### src/rtl/fp_pkg.sv
// Shared constants and types for the normalize/round stage of the FP datapath.
package fp_pkg;

   // Bit positions inside the 3-bit flag word {overflow, underflow, inexact}.
   localparam int FLAG_OVF = 2;
   localparam int FLAG_UDF = 1;
   localparam int FLAG_INX = 0;

   // Exponent bias for a packed exponent of the given width.
   function automatic int fp_bias(input int exp_width);
      return (1 << (exp_width - 1)) - 1;
   endfunction

   // Smallest biased exponent that no longer encodes a finite number.
   function automatic int fp_exp_limit(input int exp_width);
      return (1 << exp_width) - 1;
   endfunction

   // Exception flags, laid out to match the out_flags bit order.
   typedef struct packed {
      logic ovf;
      logic udf;
      logic inx;
   } fp_flags_t;

endpackage

### src/rtl/fp_normalize_round_lod.sv
// Leading-one detector: position of the most significant set bit.
module leading_one_detector #(
   parameter  int WIDTH = 27,
   localparam int PW    = $clog2(WIDTH)
) (
   input  logic [WIDTH-1:0] i_vec,
   output logic [PW-1:0]    o_pos,
   output logic             o_has_one
);

   // Scan upward so the highest set bit wins.
   always_comb begin
      o_pos = '0;
      for (int i = 0; i < WIDTH; i++) begin
         if (i_vec[i]) o_pos = PW'(i);
      end
   end

   assign o_has_one = |i_vec;

endmodule

### src/rtl/fp_normalize_round.sv
// Normalize, round-to-nearest-even and pack stage. Stage 1 registers the raw
// result with its leading-one position; stage 2 shifts, rounds and registers
// the packed word straight into the outputs.
module fp_normalize_round
   import fp_pkg::*;
#(
   parameter int EXP_WIDTH  = 8,
   parameter int MANT_WIDTH = 23,
   parameter int IN_WIDTH   = MANT_WIDTH + 4
) (
   input  logic                  clk,
   input  logic                  rst_n,
   input  logic                  in_valid,
   output logic                  in_ready,
   input  logic                  in_sign,
   input  logic [EXP_WIDTH+1:0]  in_exp,
   input  logic [IN_WIDTH-1:0]   in_mant,
   output logic                  out_valid,
   input  logic                  out_ready,
   output logic                  out_sign,
   output logic [EXP_WIDTH-1:0]  out_exp,
   output logic [MANT_WIDTH-1:0] out_mant,
   output logic [2:0]            out_flags
);

   localparam int EW2 = EXP_WIDTH + 2;
   localparam int PW  = $clog2(IN_WIDTH);
   localparam int MW1 = MANT_WIDTH + 1;
   localparam int N   = IN_WIDTH - 2;
   localparam int GRD = N - 1 - MANT_WIDTH;

   localparam logic [IN_WIDTH-1:0]   STICKY_MASK = (IN_WIDTH'(1) << GRD) - IN_WIDTH'(1);
   localparam logic [PW-1:0]         POS_N       = PW'(N);
   localparam logic [PW-1:0]         POS_TOP     = PW'(IN_WIDTH - 1);
   localparam logic signed [EW2-1:0] EXP_LIMIT   = EW2'(fp_exp_limit(EXP_WIDTH));
   localparam logic signed [EW2-1:0] EXP_ZERO    = '0;

   logic                  w_s1_load;
   logic                  w_s2_load;
   logic [PW-1:0]         w_lod_pos;
   logic                  w_lod_has_one;

   logic                  r_s1_valid;
   logic                  r_s1_sign;
   logic signed [EW2-1:0] r_s1_exp;
   logic [IN_WIDTH-1:0]   r_s1_mant;
   logic [PW-1:0]         r_s1_pos;
   logic                  r_s1_zero;

   logic                  r_out_valid;
   logic                  r_out_sign;
   logic [EXP_WIDTH-1:0]  r_out_exp;
   logic [MANT_WIDTH-1:0] r_out_mant;
   fp_flags_t             r_out_flags;

   logic [PW-1:0]         w_lshift;
   logic [IN_WIDTH-1:0]   w_norm;
   logic                  w_shift_sticky;
   logic signed [EW2-1:0] w_exp_norm;
   logic signed [EW2-1:0] w_exp_final;
   logic [MANT_WIDTH-1:0] w_frac;
   logic                  w_guard;
   logic                  w_sticky;
   logic                  w_round_up;
   logic [MANT_WIDTH:0]   w_frac_rnd;
   logic [EXP_WIDTH-1:0]  w_exp_pack;
   logic [MANT_WIDTH-1:0] w_mant_pack;
   fp_flags_t             w_flags;
   logic                  w_unused;

   // A stage may load when its downstream slot is empty or draining this cycle.
   assign w_s2_load = !r_out_valid || out_ready;
   assign w_s1_load = !r_s1_valid || w_s2_load;
   assign in_ready  = w_s1_load;

   leading_one_detector #(
      .WIDTH (IN_WIDTH)
   ) u_lod (
      .i_vec     (in_mant),
      .o_pos     (w_lod_pos),
      .o_has_one (w_lod_has_one)
   );

   // Stage 1: capture the raw result together with its leading-one position.
   always_ff @(posedge clk) begin
      if (!rst_n) begin
         r_s1_valid <= 1'b0;
         r_s1_sign  <= 1'b0;
         r_s1_exp   <= '0;
         r_s1_mant  <= '0;
         r_s1_pos   <= '0;
         r_s1_zero  <= 1'b1;
      end else if (w_s1_load) begin
         r_s1_valid <= in_valid;
         if (in_valid) begin
            r_s1_sign <= in_sign;
            r_s1_exp  <= in_exp;
            r_s1_mant <= in_mant;
            r_s1_pos  <= w_lod_pos;
            r_s1_zero <= !w_lod_has_one;
         end
      end
   end

   // Stage 2 datapath: normalize to the hidden-bit position, round, classify.
   always_comb begin
      w_lshift       = '0;
      w_norm         = r_s1_mant;
      w_shift_sticky = 1'b0;
      w_exp_norm     = r_s1_exp;
      if (r_s1_pos == POS_TOP) begin
         // Carry into the top bit: one right shift, dropped bit joins sticky.
         w_norm         = r_s1_mant >> 1;
         w_shift_sticky = r_s1_mant[0];
         w_exp_norm     = r_s1_exp + EW2'(1);
      end else begin
         w_lshift   = POS_N - r_s1_pos;
         w_norm     = r_s1_mant << w_lshift;
         w_exp_norm = r_s1_exp - EW2'(w_lshift);
      end

      w_frac      = w_norm[N-1 -: MANT_WIDTH];
      w_guard     = w_norm[GRD];
      w_sticky    = (|(w_norm & STICKY_MASK)) | w_shift_sticky;
      w_round_up  = w_guard && (w_sticky || w_frac[0]);
      w_frac_rnd  = {1'b0, w_frac} + MW1'(w_round_up);
      // An all-ones fraction rounding up wraps to zero and bumps the exponent.
      w_exp_final = w_exp_norm + EW2'(w_frac_rnd[MANT_WIDTH]);

      w_exp_pack  = '0;
      w_mant_pack = '0;
      w_flags     = '0;
      if (r_s1_zero) begin
         w_flags = '0;
      end else if (w_exp_final >= EXP_LIMIT) begin
         w_exp_pack  = '1;
         w_flags.ovf = 1'b1;
         w_flags.inx = 1'b1;
      end else if (w_exp_final <= EXP_ZERO) begin
         // No subnormal support: anything below the normal range flushes.
         w_flags.udf = 1'b1;
         w_flags.inx = 1'b1;
      end else begin
         w_exp_pack  = w_exp_final[EXP_WIDTH-1:0];
         w_mant_pack = w_frac_rnd[MANT_WIDTH-1:0];
         w_flags.inx = w_guard || w_sticky;
      end
   end

   // The leading one and the bit above it are implied after normalization.
   assign w_unused = &{1'b0, w_norm[IN_WIDTH-1:N]};

   // Stage 2 output register: holds while the downstream stalls.
   always_ff @(posedge clk) begin
      if (!rst_n) begin
         r_out_valid <= 1'b0;
         r_out_sign  <= 1'b0;
         r_out_exp   <= '0;
         r_out_mant  <= '0;
         r_out_flags <= '0;
      end else if (w_s2_load) begin
         r_out_valid <= r_s1_valid;
         if (r_s1_valid) begin
            r_out_sign  <= r_s1_sign;
            r_out_exp   <= w_exp_pack;
            r_out_mant  <= w_mant_pack;
            r_out_flags <= w_flags;
         end
      end
   end

   assign out_valid = r_out_valid;
   assign out_sign  = r_out_sign;
   assign out_exp   = r_out_exp;
   assign out_mant  = r_out_mant;
   assign out_flags = r_out_flags;

endmodule

### config.mk
export PLATFORM = asap7
export DESIGN_NAME = fp_normalize_round
export DESIGN_NICKNAME = d
export VERILOG_FILES = /design/src/rtl/fp_pkg.sv /design/src/rtl/fp_normalize_round_lod.sv /design/src/rtl/fp_normalize_round.sv
export SDC_FILE = /design/constraint.sdc
export NUM_CORES = 1
export LEC_CHECK = 0
export BUFFER_PORTS_ARGS = -buffer_cell BUFx4_ASAP7_75t_R
export CAP_MARGIN = 20
export CORE_MARGIN = 2.5
export CORE_UTILIZATION = 56
export CORNER = BC
export DETAILED_ROUTE_END_ITERATION = 10
export HOLD_SLACK_MARGIN = 3.0
export PLACE_DENSITY_LB_ADDON = 0.08
export SYNTH_ARGS = -nofsm -noshare
export SYNTH_HDL_FRONTEND = slang
export SYNTH_SLANG_ARGS = --single-unit
### constraint.sdc
# times in ps, capacitances in fF
create_clock -name clk -period 550 [get_ports clk]
set_clock_uncertainty 10 [all_clocks]
set_input_delay 0 -clock clk [delete_from_list [all_inputs] [get_ports clk]]
set_output_delay 0 -clock clk [all_outputs]
set_load 2 [all_outputs]
==> results of run 1 <==
## layout by cell type (no fill, tap or decap), drive strengths merged, types with 6 or more instances in the layout
| master | instances |
|---|---|
| INV | 103 |
| OAI22 | 27 |
| OR3 | 29 |
| AOI211 | 7 |
| AO21 | 67 |
| BUF | 264 |
| OAI21 | 7 |
| AND2 | 43 |
| DFFHQN | 80 |
| AOI21 | 8 |
| AND3 | 27 |
| OA211 | 76 |
| OR2 | 12 |
| AO32 | 16 |
| NOR2 | 19 |
| NAND2 | 45 |
| OR4 | 20 |
| OA21 | 34 |
| AND4 | 12 |
| AND5 | 10 |
| XNOR2 | 36 |
| AO211 | 6 |
| AO221 | 15 |
## where the power goes
part	leakage, uW	internal, uW	total [uW]	switching, uW
Clock	0.00195	96.6	182	85.3
Sequential	0.0130	231	243	12.0
Combinational	0.0589	151	294	144
## cell type report
cell class                      count  share of cell area, %
Clock buffer                       13                   1.69
Clock inverter                      3                  0.280
Inverter                          100                   3.88
Multi-Input combinational cell    542                   53.3
Sequential cell                    80                   20.4
Tap cell                           94                   2.39
Timing Repair Buffer              251                   18.1
## worst max-delay path by stage
stage	from	endpoint	slack [ps]	cells past startpoint
after floorplan	r_s1_pos[0]$_SDFFE_PN0P_	out_mant[8]$_SDFFE_PN0P_	50	20
after global placement	r_s1_pos[1]$_SDFFE_PN0P_	out_mant[5]$_SDFFE_PN0P_	58	17
after detailed placement	r_s1_pos[1]$_SDFFE_PN0P_	out_mant[5]$_SDFFE_PN0P_	52	17
after CTS	r_s1_pos[1]$_SDFFE_PN0P_	out_mant[5]$_SDFFE_PN0P_	44	17
after global routing	r_s1_pos[1]$_SDFFE_PN0P_	out_mant[5]$_SDFFE_PN0P_	28	14
final	r_s1_pos[1]$_SDFFE_PN0P_	out_mant[5]$_SDFFE_PN0P_	39	17
## per-stage QoR
stage	hold slack, ps	power (uW)	worst slack, ps
2_1_floorplan	1.08	476	50.4
6_report	4.68	720	39.1
3_5_place_dp	18.1	515	51.5
4_1_cts	3.03	716	43.6
3_3_place_gp	17.9	513	58.4
5_1_grt	3.69	737	28.3
## sequential cells by signal (all words and copies together) (netlist names)
signal,cells
r_s1_zero,1
r_s1_pos,5
out_flags,3
out_sign,1
out_exp,8
r_s1_exp,10
r_s1_mant,26
out_valid,1
out_mant,23
r_s1_sign,1
r_s1_valid,1
## layer usage
| metal | part of all wire [%] | vias up | track usage (%) |
|---|---|---|---|
| M1 | - | 3216 | - |
| M2 | 37 | 4355 | 20.0 |
| M3 | 49 | 617 | 18.1 |
| M4 | 12 | 85 | 2.70 |
| M5 | 2.9 | 0 | 2.08 |
| M6 | 0 | 0 | 0 |
| M7 | 0 | - | 0 |
## kinds of logic after synthesis
group	Yosys count	share of synthesized area [%]
compound gates	274	34.6
xor+xnor	40	6.88
fa+ha+maj	4	0.874
buf+inv	153	9.58
flops	80	25.0
simple gates	224	23.0
## worst reg2reg max path, delay by kind of cell, from the launching register on
kind / cells / stage delay, ps
and+or+nand+nor: 6 / 158
xor gates and xnor gates: 3 / 83
adders and majority gates: 3 / 77
buffers and inverters: 3 / 67
DFF: 1 / 53
AOI/OAI and AO/OA: 2 / 51
==> metrics, run 1 <==
status finished, final reports clean; Peak Freq 1.96 GHz; min Tclk post-route 511 ps; DRT iter0 DRCs 278; FP Rows 47; vias in the first global route 7,486; type of origin of the critical path flop; htree depth 3; Worst Tran Pin Value 221 ps; fillers 881; CP top delay family simple AND/OR/NAND/NOR gates; main flop type after synthesis DFFHQNx1; maxcap violations 0; Num CTS Buffers 9; syn_nets 821; fin util 70.3%; slowest library cell on the worst path DFFHQNx1; Synth cell types 43; CP dominant cell by count FAx1; DRT Pass-1 Iters 4; Vias per Instance 7.64; hold-critical path depth 5; RSZ-0062 raised after global routing false; DIE AREA 321 um2; I/O pins 79; worst hold start in_mant[23]; Root Buffer BUFx4; Nets 1,030; CP Cell Sequence XOR2x2, INVx2, FAx1, INVx1, FAx1, FAx1, OR2x2, AND2x2, XNOR2x2, AND5x1, AND5x1, AND3x1, XNOR2x2, AO21x2, OR3x1, BUFx3, OAI22x1; global-route usage over all layers a little under 9%; post-CTS sizing 0; Seq/Total Area, Yosys 25.0%; CTS sink count 80; Syn Inst Count 775; fraction of layout instances using a drive strength above 1 49.7%; Post-synth ARST share 0%; worst hold path type in2reg; ANT nets after route 0; die height 17.9 um; final non-filler cell area 115 um2; CP peak stage delay 53 ps; Die W 17.9 um; gr ovfl total 0; drt total wl 2420 um; Arr. time, crit path 537 ps; Max Buffers Root-to-Sink 2; sequential cell area 23.3 um2; Avg WL per Cell 2.23 um; Layout Cells excl Fill 1,083; r2r startpoint r_s1_pos[1]$_SDFFE_PN0P_; reg2reg end out_mant[5]$_SDFFE_PN0P_; Area after DPL 101 um2; DR DRC count 0; crit share post-route 92.9%; critical path class reg2reg; aggregate negative setup slack 0 ps; critical path required time 577 ps; Synth Warn # 1; M3 WL approximately 1200 um; synthesized area approximately 93 um2; area leader, netlist DFFHQNx1; max_slew headroom a little under a third; Buf/Inv on CP 3; final hold vios 0; multi-input logic area 61.1 um2; FF-to-FF path depth 17; vias 8,273; synthesis-stage register bit count 80; M2 wire length around 880 um; setup violators final 0; most numerous cell in the Yosys netlist INVx1; WL M4 about 290 um; first-pass GRT wire length 3770 um; top-area cell type share of the netlist area between 20 and 25%; CTS tree built; core area 163 um2; Pwr Density 6280 nW/um2; R2R Setup Slk 39 ps; hold_buf cts 162; n_diodes 0; leak pwr 0.0738 uW; Initial Util 57.3%; worst vdd rail ir drop 2020 uV; Area contributors post-synth DFFHQNx1, OA211x2, AO21x1; Skew-Pair Late Insertion Delay 50 ps; Reg clk slew, reported paths 21 ps; area growth from synthesis to layout 22.7%; Hold Crit Endpoint r_s1_mant[23]$_SDFFE_PN0P_; GPL Wtd Cong 0.681; final max-slew violation count 0; Cells after DPL 905; most frequent cells after synthesis INVx1, DFFHQNx1, OA211x2; Mean Syn Cell Area 0.121 um2; critical path endpoint category flop; number of port buffers a little under 80; largest net degree at the start of global routing 57; critical path peak fanout 23; post-CTS setup buffer count 0; HPWL after DPL 1800 um
No activity file was read; power rests on OpenSTA's default activity.
==> inputs of run 2 (changes only) <==
Clock period 550 ps to 520 ps, I/O delays scaled along.
==> metrics, run 2 (synthesized netlist as in run 1, its figures left out) <==
worst hold path type in2reg; Worst Tran Pin Value 220 ps; post-CTS setup buffer count 0; critical path peak fanout 40; core area 163 um2; CTS sink count 80; switching power 249 uW; Vias per Instance between 7 and 8; Num CTS Buffers 9; htree depth 3; fraction of layout instances using a drive strength above 1 49.8%; Area after DPL just over 100 um2; Initial Util 57.3%; critical path endpoint category flop; Peak Freq 2.01 GHz; DR DRC count 0; most common cell after layout, fill and taps aside BUFx2; Int Pwr 530 uW; DRT Pass-1 Iters 4; DRT iter0 DRCs roughly 170; gr ovfl total 0; global-route usage over all layers 8.72%; HPWL after DPL 1770 um; largest net degree at the start of global routing 58; Root Buffer BUFx4; vias 8,141; crit share post-route 95.4%; Cells after DPL 910; final max-slew violation count 0; critical path required time 546 ps; Pwr Density 6760 nW/um2; R2R Setup Slk around 24 ps; leak pwr about 0.074 uW; max_slew headroom between 30% and 40%; most frequent cells in the layout BUFx2, INVx1, BUFx4; DIE AREA 321 um2; sequential power share 33.0%; worst vdd rail ir drop 2350 uV; Avg WL per Cell roughly 2.2 um; number of port buffers 78; hold_buf cts 160; Comb power frac 40.2%; I/O pins 79; maxcap violations 0; Min Hold Slack roughly 5.0 ps; final hold vios 0; final non-filler cell area 115 um2; Nets around 1,000; Layout Cells excl Fill between 1,000 and 1,500; largest reg by FF count r_s1_mant; Die W 17.9 um; CTS tree built; Reg clk slew, reported paths 20 ps; area growth from synthesis to layout 23.3%; Arr. time, crit path 522 ps; first-pass GRT wire length around 3700 um; Switching Fraction 32.0%; RSZ-0062 raised after global routing false; GPL Wtd Cong 0.633; type of origin of the critical path flop; die height 17.9 um; Max Buffers Root-to-Sink 2; n_diodes 0; ANT nets after route 0; aggregate negative setup slack 0 ps; min Tclk post-route 496 ps; FP Rows 47; setup violators final 0; post-CTS sizing 0; vias in the first global route about 7,400; max FFs per register 26; status finished, final reports clean; critical path class reg2reg; Clk pwr share 26.9%; Skew-Pair Late Insertion Delay 49 ps; drt total wl 2360 um
run 2: cell types whose count changed in the layout (fill, tap and decap cells not counted):
cell | previous run | this run
INVx6 | 1 | 0
BUFx6f | 0 | 1
INVx5 | 2 | 1
BUFx3 | 11 | 15
BUFx2 | 162 | 160
BUFx24 | 1 | 2
run 2: layout make-up:
class | instances | area, um2
multi-input combinational | 542 | 61.1
fill | 819 | 47.9
sequential | 80 | 23.3
timing repair buffer | 254 | 21.1
inverter | 100 | 4.45
tap | 94 | 2.74
clock buffer | 14 | 2.38
clock inverter | 1 | 0.102
run 2: per-stage QoR:
step	total power, uW	utilization (%)	worst slack, ps
after floorplan	504	-	20.4
after global placement	544	62.0	42.2
after detailed placement	547	62.0	35.8
after CTS	776	70.6	27.8
after global routing	797	70.6	8.99
final	779	70.6	23.7
run 2: worst paths after layout:
kind / from / endpoint / cells past startpoint
max: r_s1_pos[0]$_SDFFE_PN0P_ / out_mant[5]$_SDFFE_PN0P_ / 15
min: in_mant[10] / r_s1_mant[10]$_SDFFE_PN0P_ / 5
max reg2reg: r_s1_pos[0]$_SDFFE_PN0P_ / out_mant[5]$_SDFFE_PN0P_ / 15
min reg2reg: out_mant[15]$_SDFFE_PN0P_ / out_mant[15]$_SDFFE_PN0P_ / 1
run 2: power groups by stage:
stage | registers (uW) | clock network, uW | logic, uW
6_report | 257 | 209 | 313
5_1_grt | 257 | 216 | 324
4_1_cts | 257 | 209 | 310
3_5_place_dp | 265 | 0 | 282
3_3_place_gp | 265 | 0 | 279
2_1_floorplan | 262 | 0 | 242
run 2: layer usage:
| layer | GRT usage, % | vias up | wire [um] |
|---|---|---|---|
| M6 | 0 | 0 | 0 |
| M3 | 17.9 | 543 | 1170 |
| M2 | 19.3 | 4324 | 877 |
| M1 | - | 3222 | - |
| M4 | 3.04 | 52 | 258 |
| M5 | 1.69 | 0 | 51 |
| M7 | 0 | - | 0 |
run 2: worst max-delay path, stage by stage (launching register included):
cell and delay (ps):
DFFHQNx1 40, BUFx3 35, INVx1 26, BUFx3 30
AO21x1 23, AND4x1 28, OA21x2 21, AND5x2 33
AND4x1 35, AND3x1 34, AND3x1 27, XNOR2x2 26
AO21x2 20, OR3x1 21, BUFx3 32, OAI22x1 20
==> inputs of run 3 (changes only) <==
Settings changed: CORE_ASPECT_RATIO set to 0.75.
==> metrics, run 3 (synthesized netlist as in run 1, its figures left out) <==
M3 WL 1070 um; Nets 1,035; aggregate negative setup slack 0 ps; critical path class reg2reg; core area 160 um2; max FFs per register 26; min Tclk post-route 494 ps; FP Rows 40; max_slew headroom just over 30%; vias in the first global route 7,391; Vias per Instance 7.72; CP peak stage delay 57 ps; setup violators final 0; CTS sink count 80; CP Cell Sequence INVx1, BUFx3, AND5x2, AO32x1, OA21x2, AND5x2, AND4x1, AND3x1, AND3x1, XNOR2x2, AO21x2, OR3x1, BUFx6f, OAI22x1; worst vdd rail ir drop 2620 uV; number of port buffers 78; GPL Wtd Cong 0.629; type of origin of the critical path flop; Worst Tran Pin Value 221 ps; critical path required time around 550 ps; worst hold path type in2reg; critical path peak fanout 23; Pwr Density ~6400 nW/um2; crit share post-route 95.0%; Num CTS Buffers 9; most frequent cells in the layout BUFx2, INVx1, BUFx4; post-CTS sizing 0; gr ovfl total 0; final hold vios 0; Area after DPL 101 um2; Reg clk slew, reported paths between 20 and 25 ps; maxcap violations 0; htree depth 3; first-pass GRT wire length 3780 um; slowest library cell on the worst path DFFHQNx1; hold_buf cts 163; final non-filler cell area about 110 um2; DRT Pass-1 Iters 4; CP top delay family simple AND/OR/NAND/NOR gates; DR DRC count 0; global-route usage over all layers 8.86%; HPWL after DPL between 1500 and 2000 um; Peak Freq around 2.0 GHz; fin worst setup slack 26.0 ps; Arr. time, crit path 521 ps; Avg WL per Cell 2.26 um; most common cell after layout, fill and taps aside BUFx2; die height roughly 16 um; Root Buffer BUFx4; post-CTS setup buffer count 0; final max-slew violation count 0; CTS tree built; leak pwr 0.0738 uW; Setup WS pre-CTS 43.2 ps; Initial Util 58.2%; Max Buffers Root-to-Sink 2; DIE AREA 322 um2; Die W approximately 20 um; Buf/Inv on CP 3; area growth from synthesis to layout 22.4%; DRT iter0 DRCs about 280; fraction of layout instances using a drive strength above 1 between 50% and 60%; critical path endpoint category flop; ANT nets after route 0; WL M4 around 370 um; I/O pins between 70 and 80; status finished, final reports clean; M2 wire length between 900 and 1000 um; largest net degree at the start of global routing 57; largest reg by FF count r_s1_mant; RSZ-0062 raised after global routing false; Skew-Pair Late Insertion Delay around 50 ps; n_diodes 0; fillers around 810; vias 8,294; drt total wl 2430 um
==> run 3: path summary, 6_finish.rpt <==
path                                end  slack (ps)                       from  cells after the start
min          r_s1_mant[22]$_SDFFE_PN0P_           5                in_mant[22]                      5
min reg2reg   out_mant[16]$_SDFFE_PN0P_          25  out_mant[16]$_SDFFE_PN0P_                      1
max            out_mant[5]$_SDFFE_PN0P_          26   r_s1_pos[1]$_SDFFE_PN0P_                     14
max reg2reg    out_mant[5]$_SDFFE_PN0P_          26   r_s1_pos[1]$_SDFFE_PN0P_                     14
==> run 3: worst register-to-register path, delay by kind of cell, from the launching register on <==
kind	cells	stage delay, ps
AO/OA/AOI/OAI	4	108
flip-flops	1	57
XOR/XNOR	1	27
buffers and inverters	3	72
AND/OR/NAND/NOR	6	208
==> run 3: per-layer routing <==
layer  up-vias  share of wire [%]  track usage, %
M7           -                  0               0
M6           0                  0               0
M5           0                1.9            1.46
M4          53                 15            3.76
M3         669                 44            16.1
M2        4347                 39            21.9
M1        3225                  -               -
==> run 3: where the power goes <==
group / total, uW / switching (uW) / leakage, uW / internal (uW)
registers: 258 / 12.9 / 0.0130 / 245
clock network: 165 / 91.3 / 0.00148 / 73.9
logic: 314 / 153 / 0.0593 / 161
==> run 3: stage by stage <==
stage | total power [uW] | std cells | util, % | hold slack [ps]
6_report | 737 | 1074 | 71.3 | 4.74
5_1_grt | 754 | 1074 | 71.3 | 3.28
4_1_cts | 733 | 1074 | 71.3 | 3.30
3_5_place_dp | 547 | 895 | 62.7 | 18.0
3_3_place_gp | 545 | 895 | 62.7 | 17.9
2_1_floorplan | 504 | 775 | - | 1.08
==> run 3: layout make-up <==
class,instances,area [um2],share of cell area (%)
tap,80,2.33,2.04
timing repair buffer,256,21.2,18.6
clock buffer,11,1.39,1.21
inverter,100,4.45,3.89
multi-input combinational,542,61.1,53.5
clock inverter,5,0.452,0.396
sequential,80,23.3,20.4
